## src/rtl/booth_r4_mult.sv

```systemverilog
`default_nettype none
// ============================================================================
// Module   : booth_r4_mult
// Purpose  : Sequential radix-4 Booth multiplier. Retires two multiplier bits
//            per clock and has the same latency for signed and unsigned
//            operands: done/xProd appear ITER+1 edges after start is sampled,
//            where ITER = NBITS/2 + 1.
// Ports    : wClk    - clock, rising edge
//            wRst    - asynchronous active-high reset
//            start   - single-cycle request, honoured only while busy = 0
//            xSigned - 1: both operands two's complement, 0: both unsigned
//            xMpd    - multiplicand (MBITS), captured with start
//            mpr     - multiplier (NBITS), captured with start
//            xProd   - product (MBITS+NBITS), held until the next completion
//            busy    - high while an operation is in flight
//            done    - one-cycle pulse, xProd valid in the same cycle
// Revision : 1.0 - initial release
// ============================================================================
module booth_r4_mult #(
  parameter int MBITS     = 16,
  parameter int NBITS     = 16,
  parameter int COUNTBITS = 4
) (
  input  logic                   wClk,
  input  logic                   wRst,
  input  logic                   start,
  input  logic                   xSigned,
  input  logic [MBITS-1:0]       xMpd,
  input  logic [NBITS-1:0]       mpr,
  output logic [MBITS+NBITS-1:0] xProd,
  output logic                   busy,
  output logic                   done
);

  localparam int ITER = NBITS / 2 + 1;   // Booth digits per product
  localparam int QW   = 2 * ITER;        // extended multiplier width
  localparam int AW   = MBITS + 2;       // holds +-M and +-2M
  localparam int PW   = MBITS + NBITS;   // product width

  localparam logic [1:0] S_IDLE = 2'd0;
  localparam logic [1:0] S_RUN  = 2'd1;
  localparam logic [1:0] S_DONE = 2'd2;

  logic [1:0]           state;
  logic [1:0]           state_next;

  logic [AW-1:0]        mcand;
  logic [AW-1:0]        acc;
  logic [QW-1:0]        q_reg;
  logic                 qm1;
  logic [COUNTBITS-1:0] count;

  logic                 load;
  logic                 step;
  logic                 finish;
  logic                 last_step;

  logic [AW-1:0]        mcand_x2;
  logic [AW-1:0]        digit;
  logic [AW-1:0]        sum;
  logic                 mpd_sign;
  logic                 mpr_sign;
  logic [PW-1:0]        prod_next;

  assign mpd_sign  = xSigned & xMpd[MBITS-1];
  assign mpr_sign  = xSigned & mpr[NBITS-1];
  assign last_step = (count == COUNTBITS'(ITER - 1));

  // --------------------------------------------------------------------------
  // State register
  // --------------------------------------------------------------------------
  always_ff @(posedge wClk or posedge wRst) begin
    if (wRst) begin
      state <= S_IDLE;
    end else begin
      state <= state_next;
    end
  end

  // --------------------------------------------------------------------------
  // Next-state logic
  // --------------------------------------------------------------------------
  always_comb begin
    state_next = state;
    case (state)
      S_IDLE:  if (start) state_next = S_RUN;
      S_RUN:   if (last_step) state_next = S_DONE;
      S_DONE:  state_next = S_IDLE;
      default: state_next = S_IDLE;
    endcase
  end

  // --------------------------------------------------------------------------
  // Control decode
  // --------------------------------------------------------------------------
  always_comb begin
    load   = 1'b0;
    step   = 1'b0;
    finish = 1'b0;
    case (state)
      S_IDLE:  load   = start;
      S_RUN:   step   = 1'b1;
      S_DONE:  finish = 1'b1;
      default: ;
    endcase
  end

  // --------------------------------------------------------------------------
  // Booth digit selection. Partial sums provably stay within [-2M, 2M), so
  // MBITS+2 accumulator bits never overflow, even for unsigned all-ones.
  // --------------------------------------------------------------------------
  assign mcand_x2 = {mcand[AW-2:0], 1'b0};

  always_comb begin
    digit = '0;
    case ({q_reg[1:0], qm1})
      3'b001, 3'b010: digit = mcand;
      3'b011:         digit = mcand_x2;
      3'b100:         digit = '0 - mcand_x2;
      3'b101, 3'b110: digit = '0 - mcand;
      default:        digit = '0;
    endcase
  end

  assign sum = acc + digit;

  // Product is the low PW bits of {acc, q_reg}; PW >= QW always holds.
  generate
    if (PW > QW) begin : g_prod_wide
      assign prod_next = {acc[PW-QW-1:0], q_reg};
    end else begin : g_prod_exact
      assign prod_next = q_reg[PW-1:0];
    end
  endgenerate

  // --------------------------------------------------------------------------
  // Datapath and registered outputs
  // --------------------------------------------------------------------------
  always_ff @(posedge wClk or posedge wRst) begin
    if (wRst) begin
      mcand <= '0;
      acc   <= '0;
      q_reg <= '0;
      qm1   <= 1'b0;
      count <= '0;
      xProd <= '0;
      busy  <= 1'b0;
      done  <= 1'b0;
    end else begin
      done <= 1'b0;
      if (load) begin
        mcand <= {{2{mpd_sign}}, xMpd};
        q_reg <= {{(QW-NBITS){mpr_sign}}, mpr};
        qm1   <= 1'b0;
        acc   <= '0;
        count <= '0;
        busy  <= 1'b1;
      end
      if (step) begin
        // Arithmetic right shift of {acc, q_reg, qm1} by two after the add.
        acc   <= {sum[AW-1], sum[AW-1], sum[AW-1:2]};
        q_reg <= {sum[1:0], q_reg[QW-1:2]};
        qm1   <= q_reg[1];
        count <= count + 1'b1;
      end
      if (finish) begin
        xProd <= prod_next;
        done  <= 1'b1;
        busy  <= 1'b0;
      end
    end
  end

endmodule
`default_nettype wire

```

## config.mk

```make
export PLATFORM = asap7
export DESIGN_NAME = booth_r4_mult
export DESIGN_NICKNAME = d
export VERILOG_FILES = /design/src/rtl/booth_r4_mult.sv
export SDC_FILE = /design/constraint.sdc
export NUM_CORES = 1
export LEC_CHECK = 0
export BUFFER_PORTS_ARGS = -buffer_cell BUFx2_ASAP7_75t_R
export CAP_MARGIN = 20
export CORE_ASPECT_RATIO = 1.4
export CORE_UTILIZATION = 40
export CORNER = BC
export DETAILED_ROUTE_END_ITERATION = 6
export GPL_TIMING_DRIVEN = 0
export HOLD_SLACK_MARGIN = 3.0
export SKIP_CTS_REPAIR_TIMING = 1
export SYNTH_ARGS = -nofsm -noshare
export SYNTH_HDL_FRONTEND = slang
export SYNTH_SLANG_ARGS = --single-unit
```

## constraint.sdc

```tcl
# times in ps, capacitances in fF
create_clock -name wClk -period 335 [get_ports wClk]
set_clock_uncertainty 10 [all_clocks]
set_input_delay 100.5 -clock wClk [delete_from_list [all_inputs] [get_ports wClk]]
set_output_delay 100.5 -clock wClk [all_outputs]
set_load 1 [all_outputs]
```

## Yosys cells after proc, flatten, opt, wreduce, memory -nomap -nowiden

Index checks and enable logic that the tools add are counted.

- Divide/modulo/power cells: 0
- Bitwise logic cells: 2
- Add/subtract/negate cells: 4
- Reduce and logical (&&, ||, !) cells: 6
- $mul: 0
- Eq/ne operators: 11
- Muxes and demuxes: 18
- Shift operators: 0
- Order comparisons: 0

Operators with widths:

| kind | count |
|---|---|
| 2-to-1 mux 18 bit | 4 |
| case mux 18 bit (4 select lines) | 1 |
| adder 18 bit | 1 |
| subtractor 1 x 17 -> 18 bit (first input constant) | 1 |
| subtractor 1 x 18 -> 18 bit (first input constant) | 1 |
| equality test 3 bit (second input constant) | 3 |
| 2-to-1 mux 1 bit | 8 |
| 2-to-1 mux 4 bit | 2 |
| equality test 3 x 2 -> 1 bit (second input constant) | 2 |
| adder 4 x 1 -> 4 bit (second input constant) | 1 |
| equality test 4 bit (second input constant) | 1 |
| 2-to-1 mux 2 bit | 2 |
| inequality test 2 bit (second input constant) | 2 |
| case mux 2 bit (2 select lines) | 1 |
| nonzero test 2 bit | 2 |
| OR reduction 2 bit | 2 |
| equality test 3 x 1 -> 1 bit (second input constant) | 1 |
| bitwise AND 1 bit | 2 |
| equality test 2 x 1 -> 1 bit (second input constant) | 1 |
| equality test 2 bit (second input constant) | 1 |
| zero test 2 bit | 1 |
| AND reduction 2 bit | 1 |

- Memory bits (writable): 0
- Register bits: 94
- Input port bits: 36
- Memories kept: 0
- Bits in read-only memories: 0
- Output and inout port bits: 34
- Logic and storage cells: 50
- Latch bits: 0

## Depth between registers and ports, before layout

Gate-level depths: netlist of run 1.

- Word-level depth: 5
- Mapped depth: 15
- Mapped depth without buffers: 13

## Worst setup path after synthesis of run 1

No wires, ideal clock.

- Kind: reg2reg
- Start: reg q_reg[1]
- End: reg acc[14]
- Stages on the path, launching flop included: 16
- Period minus slack after synthesis: 363.9 ps
- Slack: -28.9 ps
- Setup time: 6.0 ps
- Buffers on the path: 2
- Arrival: 347.9 ps
- Required time: 319.0 ps
- Cell sequence: DFFASRHQNx1 > BUFx2 > INVx2 > BUFx3 > OR4x1 > OA211x2 > INVx1 > FAx1 > AO32x1 > OA31x2 > AO21x1 > OA211x2 > OA21x2 > OA211x2 > AND3x1 > OR4x1

- Longest elaborated chain between the ends: 5
- Elaborated cells on any way between the ends: 11
- Those cells by class: add/sub (1); eq/ne (6); mux (2); reduce/logical (2)

RTL lines:

| item | line | source |
|---|---|---|
| start: declaration | 49 | `logic [QW-1:0] q_reg;` |
| start signal: assignment | 153 | `q_reg <= {{(QW-NBITS){mpr_sign}}, mpr};` |
| start signal: assignment | 162 | `q_reg <= {sum[1:0], q_reg[QW-1:2]};` |
| equality test 3 bit, or another cell as far along | 116 | `case ({q_reg[1:0], qm1})` |
| OR reduction 2 bit | 116 |  |
| case mux 18 bit (4 select lines) * | 116 |  |
| adder 18 bit * | 125 | `assign sum = acc + digit;` |
| 2-to-1 mux 18 bit * | 159 | `if (step) begin` |
| end signal: assignment | 161 | `acc <= {sum[AW-1], sum[AW-1], sum[AW-1:2]};` |
| end: declaration | 48 | `logic [AW-1:0] acc;` |

Every way passes the cells marked *; elsewhere a longest branch is shown, timed or not.
A chain may end at the register's enable or synchronous reset.

## Worst setup path after layout of run 1

- Start: reg q_reg[0]
- End: reg acc[12]

Same word-level chain as after synthesis.

==> Implementation_results.wiki, run 1 <==
{| class="wikitable"
! Metric !! Value
|-
| Ranking of synthesized cells by area || DFFASRHQNx1, OA21x2, XNOR2x2
|-
| Yosys warnings || 1
|-
| Outcome || complete, but fails checks
|-
| Net switching power || 1.66 mW
|-
| Flops & latches, synth || 92
|-
| Internal Power || 2.46 mW
|-
| Starting density of the core || 0.408
|-
| Weighted congestion at the end of routability-driven global placement || 0.579
|-
| Most area-hungry cell type in the Yosys netlist || DFFASRHQNx1
|-
| Compound-gate portion of the synthesized area || 0.237
|-
| Static Leakage || 60.2 nW
|-
| Clock tree buffer depth || 2
|-
| Count of pins over their slew limit || 0
|-
| Vias in the first global route || 6323
|-
| Cell area after placement || 105 sq um
|-
| Timing-limited maximum frequency || 2.70 GHz
|-
| M3 wire length || 1.19 mm
|-
| Crit path required time || 363 ps
|-
| Violated checks || negative setup slack
|-
| Most numerous cell on the critical path || OA211x2
|-
| WP data arrival || 398 ps
|-
| Final Net Count || 918
|-
| Fill cell total of the finished layout || 1177
|-
| Global-route wire length before repair || 3.20 mm
|-
| Setup slack after layout || -35.8 ps
|-
| Die area || 292 sq um
|-
| Share of cells above drive strength 1 || 0.400
|-
| Power density of the placed cells || 37300 mW/mm^2
|-
| DRT iter0 DRCs || 203
|-
| Maximum fanout encountered on the critical timing path || 6
|-
| Synthesis-to-layout area growth || 21.4%
|-
| IO Pins || 70
|-
| CTS Root Cell || BUFx4
|-
| Depth of the CTS H-tree || 3
|-
| Number of flip-flops under the largest register name || 32
|-
| Placed insts || 963
|-
| FF-to-FF path depth || 14
|-
| Number of failing setup endpoints in the final timing report || 9
|-
| Max-slew headroom at the worst pin || 0.783
|-
| Post-CTS clock slew at the launch and capture registers of the worst setup and hold paths || 20 ps
|-
| Series of cell instances along the critical path || BUFx6f -> OR2x6 -> AO221x1 -> OA211x2 -> INVx2 -> FAx1 -> AO32x1 -> OA31x2 -> AO21x2 -> OA211x2 -> OA21x2 -> OA211x2 -> XOR2x2 -> OAI21x1
|-
| Register area share after synthesis || 0.384
|-
| Residual antenna-violating net count after detailed routing || 0
|-
| Share of Yosys cell area claimed by the top area cell type || 0.384
|-
| Chip Width || 14.7 um
|-
| M2 WL || 733 um
|-
| Worst Hold Path EP || xProd[26]
|-
| Period utilization || 1.11
|-
| M4 layer wire length in the routed design || 154 um
|-
| Total CTS buffers || 9
|-
| XOR/XNOR share of the synthesized area || 0.0692
|-
| Worst hold-check path type || reg2reg
|-
| Largest net degree at the start of global routing || 44
|-
| Total Power || 4.12 mW
|-
| Worst flop-to-flop path startpoint || q_reg[0]
|-
| Avg Cell Area, Syn || 0.135 sq um
|-
| Total core area || 223 sq um
|-
| Number of instances in the synthesized netlist || 671
|-
| Overall die height || 19.8 um
|-
| VDD IR max || 7.66 mV
|-
| Classification of the worst setup path || reg2reg
|-
| Fraction of power consumed by the clock network || 0.058
|-
| Layout Cells excl Fill || 1016
|-
| Register-to-register path setup slack || -36 ps
|-
| Unique cell type count in the Yosys netlist || 45
|-
| Layout Utilization || 0.495
|-
| Commonest register cell after synthesis || DFFASRHQNx1
|-
| Switching share of power || 0.403
|-
| Cell count of the worst hold path || 1
|-
| Aggregate global routing overflow || 0
|-
| Total standard cell area after synthesis || 90.8 sq um
|-
| Total half-perimeter wirelength after legalization and detailed placement || 1.63 mm
|-
| Number of clock sinks || 92
|-
| Dominant combinational cell family by area after synthesis || compound AO/OA/AOI/OAI gates
|-
| Share of power burned in registers || 0.216
|-
| Remaining routing DRC violations || 0
|-
| Worst Setup End Kind || flip-flop
|-
| Minimum clock period || 371 ps
|-
| Sum of routed wire length over all layers || 2.14 mm
|-
| Post-synthesis adder-cell area fraction || 0.0167
|-
| Clock insertion delay at the later pin of the skew report || 51 ps
|-
| Element type at the critical path start || flip-flop
|-
| Detail-routed net length per standard cell || 2.11 um
|-
| Routed vias || 7017
|-
| Number of antenna diodes || 0
|-
| Unrepaired setup endpoints after global routing || true
|-
| Final instance area || 110 sq um
|-
| Most used standard cell by instance count after synthesis || DFFASRHQNx1
|-
| TritonCTS clock tree || done
|-
| Drt first pass iters || 6
|-
| Average vias per placed instance || 6.91
|-
| IO Port Bufs || 69
|-
| Async set-or-reset flop fraction in the synthesized netlist || 1.00
|-
| Max Cap Viol || 0
|-
| Setup Slack @ Placement || -45.2 ps
|-
| Critical register-to-register path endpoint || acc[12]
|-
| Combinational Power Share || 0.725
|-
| Global routing usage summed across all routing layers || 0.0879
|-
| Final Hold Viols || 0
|-
| Actual transition at the worst max-transition pin || 69.6 ps
|-
| Number of rows in the core area || 65
|-
| Share of synthesized cell area in and, or, nand and nor gates || 0.215
|-
| Most frequent cells after synthesis || DFFASRHQNx1, INVx1, OA21x2, OR3x1, AO21x1
|-
| Highest cell delay on the worst timing path || 55 ps
|-
| Critical hold path startpoint || xProd[26]
|-
| Critical path's slowest cell || DFFASRHQNx1
|}
==> layout make-up <==
class / instances / area (sq um) / share of cell area
buffer: 39 / 3.63 / 0.0329
clock inverter: 3 / 0.262 / 0.00238
timing repair buffer: 108 / 8.97 / 0.0813
sequential: 92 / 34.9 / 0.316
tap: 130 / 3.79 / 0.0344
inverter: 90 / 4.02 / 0.0365
clock buffer: 13 / 1.31 / 0.0119
multi-input combinational: 449 / 49.4 / 0.448
tie: 92 / 4.02 / 0.0365
==> logic make-up (layout without fill, tap and decap cells) <==
group           after synthesis  after routing
simple gates                211            211
compound gates              188            188
buf+inv                     129            253
flops                        92             92
xor+xnor                     39             39
fa+ha+maj                    11             11
other cells                   1             92
==> cell usage in the layout (no fill, tap or decap), types with 3 or more instances in the layout <==
cell type    netlist  final
AOI221x1           5      5
OA21x2            63     63
AND3x1            38     38
AND4x1             9      8
AOI21x1            8      8
INVx1             89     86
OA31x2             3      3
BUFx2             33     99
DFFASRHQNx1       92     92
NAND3x1            3      3
OR4x1              9      9
XNOR2x2           30     30
INVx2              1      3
OA211x2           10     10
TIEHIx1            1     92
AO32x1            11     11
AND5x1             8      7
BUFx3              3     37
INVx4              0      4
NOR2x1            14     13
BUFx4              0      9
AO221x1           13     13
XOR2x2             7      7
AND2x2            22     19
OR3x1             43     43
BUFx6f             3     11
AND2x4             1      4
NAND2x1           35     35
AO21x1            41     40
OAI21x1           19     19
MAJx2             10     10
OR2x2             25     24
==> power by group through the flow <==
stage	clock network [mW]	logic, mW	registers, mW
after global placement	0	2.69	0.909
after detailed placement	0	2.72	0.908
after CTS	0.245	2.72	0.894
after floorplan	0	2.41	0.884
final	0.240	2.99	0.891
after global routing	0.254	3.09	0.902
==> critical path, delay by kind of cell (launching register included) <==
kind | cells | cell delay, ps
fa+ha+maj | 1 | 19
flops | 1 | 55
xor+xnor | 1 | 21
compound gates | 9 | 198
simple gates | 1 | 20
buf+inv | 2 | 29
==> metal layers <==
layer / vias up / share of wire / GRT usage
M3: 364 / 0.55 / 0.199
M5: 0 / 0.031 / 0.0271
M1: 2653 / - / -
M2: 3939 / 0.34 / 0.179
M7: - / 0 / 0
M4: 61 / 0.072 / 0.0193
M6: 0 / 0 / 0
==> per-stage QoR <==
stage	TNS (ps)	hold slack, ps
floorplan	-40.7	28.1
global placement	-207	29.8
detailed placement	-177	31.4
CTS	-215	33.6
global route	-240	35.7
finish	-172	33.9
==> how the worst max path moves through the flow <==
stage	to	startpoint	depth (start not counted)
finish	acc[12]	q_reg[0]	14
global route	acc[12]	q_reg[0]	14
CTS	acc[12]	q_reg[0]	14
detailed placement	acc[14]	q_reg[0]	14
global placement	acc[14]	q_reg[0]	14
floorplan	acc[14]	q_reg[0]	14
Power figures use the tool's default switching activity.
==> run 2: changes to the inputs <==
==> constraint.sdc (replaced) <==
# times in ps, capacitances in fF
create_clock -name wClk -period 335 [get_ports wClk]
set_clock_uncertainty 10 [all_clocks]
set_input_delay 0 -clock wClk [delete_from_list [all_inputs] [get_ports wClk]]
set_output_delay 0 -clock wClk [all_outputs]
set_load 1 [all_outputs]
==> Implementation_results.wiki, run 2 (synthesis results as in run 1) <==
{| class="wikitable"
! Metric !! Value
|-
| VDD IR max || 8.12 mV
|-
| Aggregate global routing overflow || 0
|-
| Static Leakage || 67.6 nW
|-
| Overall die height || 19.8 um
|-
| Number of clock sinks || 92
|-
| Classification of the worst setup path || reg2reg
|-
| Drt first pass iters || 6
|-
| Vias in the first global route || 6323
|-
| Number of rows in the core area || 65
|-
| Clock tree buffer depth || 2
|-
| Total core area || 223 sq um
|-
| Cell area after placement || 105 sq um
|-
| Remaining routing DRC violations || 0
|-
| Residual antenna-violating net count after detailed routing || 0
|-
| Period utilization || 1.10
|-
| Synthesis-to-layout area growth || 33.4%
|-
| Actual transition at the worst max-transition pin || 67.8 ps
|-
| IO Port Bufs || 69
|-
| Depth of the CTS H-tree || 3
|-
| Most frequent standard cell in the layout excluding fill and tap cells || BUFx2
|-
| Element type at the critical path start || flip-flop
|-
| Total CTS buffers || 9
|-
| Area of the multi-input gates || 49.4 sq um
|-
| Number of failing setup endpoints in the final timing report || 8
|-
| Largest net degree at the start of global routing || 44
|-
| Chip Width || 14.7 um
|-
| Critical register-to-register path endpoint || acc[12]
|-
| Grt M2 use || 0.179
|-
| Total half-perimeter wirelength after legalization and detailed placement || 1.63 mm
|-
| Post-CTS clock slew at the launch and capture registers of the worst setup and hold paths || 20 ps
|-
| Setup TNS after final layout || -165 ps
|-
| Power density of the placed cells || 35500 mW/mm^2
|-
| Worst Setup End Kind || flip-flop
|-
| Weighted congestion at the end of routability-driven global placement || 0.579
|-
| IO Pins || 70
|-
| Global routing usage summed across all routing layers || 0.0879
|-
| Die area || 292 sq um
|-
| Violated checks || negative setup slack
|-
| Worst hold-check path type || in2reg
|-
| Minimum clock period || 370 ps
|-
| Global-route track usage on M4 || 0.0193
|-
| DRT iter0 DRCs || 160
|-
| CTS Root Cell || BUFx4
|-
| Register-to-register path setup slack || -35 ps
|-
| Gr busiest metal || M3
|-
| Global-route M3 utilization || 0.199
|-
| CP startpoint || q_reg[0]
|-
| Detail-routed net length per standard cell || 1.92 um
|-
| Global-route wire length before repair || 3.20 mm
|-
| WP data arrival || 397 ps
|-
| Average vias per placed instance || 6.63
|-
| Starting density of the core || 0.408
|-
| Fill cell total of the finished layout || 1194
|-
| Timing-limited maximum frequency || 2.71 GHz
|-
| Sequential standard cell area || 34.9 sq um
|-
| Worst flop-to-flop path startpoint || q_reg[0]
|-
| Setup slack after layout || -34.6 ps
|-
| Number of flip-flops under the largest register name || 32
|-
| FF-to-FF path depth || 14
|-
| TritonCTS clock tree || done
|-
| Final Hold Viols || 0
|-
| Count of pins over their slew limit || 0
|-
| Final Net Count || 1067
|-
| End point of the critical path || acc[12]
|-
| Crit path required time || 363 ps
|-
| Routed vias || 7726
|-
| Final instance area || 121 sq um
|-
| Number of antenna diodes || 0
|-
| Outcome || complete, but fails checks
|-
| Max-slew headroom at the worst pin || 0.788
|-
| Setup Slack @ Placement || -45.2 ps
|-
| Share of cells above drive strength 1 || 0.486
|-
| Sum of routed wire length over all layers || 2.24 mm
|-
| Max Cap Viol || 0
|-
| Unrepaired setup endpoints after global routing || true
|-
| Clock insertion delay at the later pin of the skew report || 51 ps
|-
| Commonest non-fill, non-tap cells in the layout || BUFx2, DFFASRHQNx1, TIEHIx1
|-
| Maximum fanout encountered on the critical timing path || 6
|}
## run 2: changes by cell type in the layout (fill, tap and decap cells not counted)
cell   previous run  this run
BUFx2            99       248
## run 2: metal layers
metal | wire length [um] | up-vias | part of all wire
M7 | 0 | - | 0
M6 | 0 | 0 | 0
M5 | 72 | 0 | 0.032
M4 | 168 | 58 | 0.075
M3 | 1250 | 412 | 0.56
M2 | 752 | 4305 | 0.34
M1 | - | 2951 | -
## run 2: final cells by class
class                      instances  share of cell area
buffer                            39              0.0300
clock buffer                      13              0.0108
clock inverter                     3             0.00217
inverter                          90              0.0332
multi-input combinational        449               0.408
sequential                        92               0.288
tap                              130              0.0313
tie                               92              0.0332
timing repair buffer             257               0.164
## run 2: critical path, cell delays in order (launching register included)
cell and delay [ps]:
DFFASRHQNx1 55, BUFx6f 21, OR2x6 20, AO221x1 21, OA211x2 30, INVx2 8, FAx1 19, AO32x1 27
OA31x2 19, AO21x2 21, OA211x2 25, OA21x2 20, OA211x2 27, XOR2x2 21, OAI21x1 8
## run 2: how the worst min path moves through the flow
stage                  from         to  slack, ps  cells after the start
floorplan           xMpd[0]   mcand[0]         -5                      1
global placement    xMpd[3]   mcand[3]          6                      2
detailed placement     wRst   xProd[3]       -0.6                      2
CTS                    wRst   xProd[3]        -59                      2
global route        xSigned  q_reg[16]          4                      6
finish              xSigned  q_reg[16]          7                      6
## run 2: per-stage QoR
| step | total power, mW | std cells | hold WS, ps | util |
|---|---|---|---|---|
| 6_report | 4.30 | 1165 | 7.16 | 0.544 |
| 5_1_grt | 4.43 | 1165 | 4.10 | 0.544 |
| 3_3_place_gp | 3.60 | 961 | 6.36 | 0.468 |
| 2_1_floorplan | 3.29 | 762 | -5.12 | - |
| 4_1_cts | 3.86 | 979 | -59.2 | 0.478 |
| 3_5_place_dp | 3.63 | 963 | -0.599 | 0.471 |
## run 2: where the power goes
part	switching [mW]	leakage [nW]	total, mW	internal (mW)
combinational	1.40	55.6	3.17	1.77
sequential	0.162	10.8	0.892	0.729
clock	0.146	1.16	0.240	0.0946
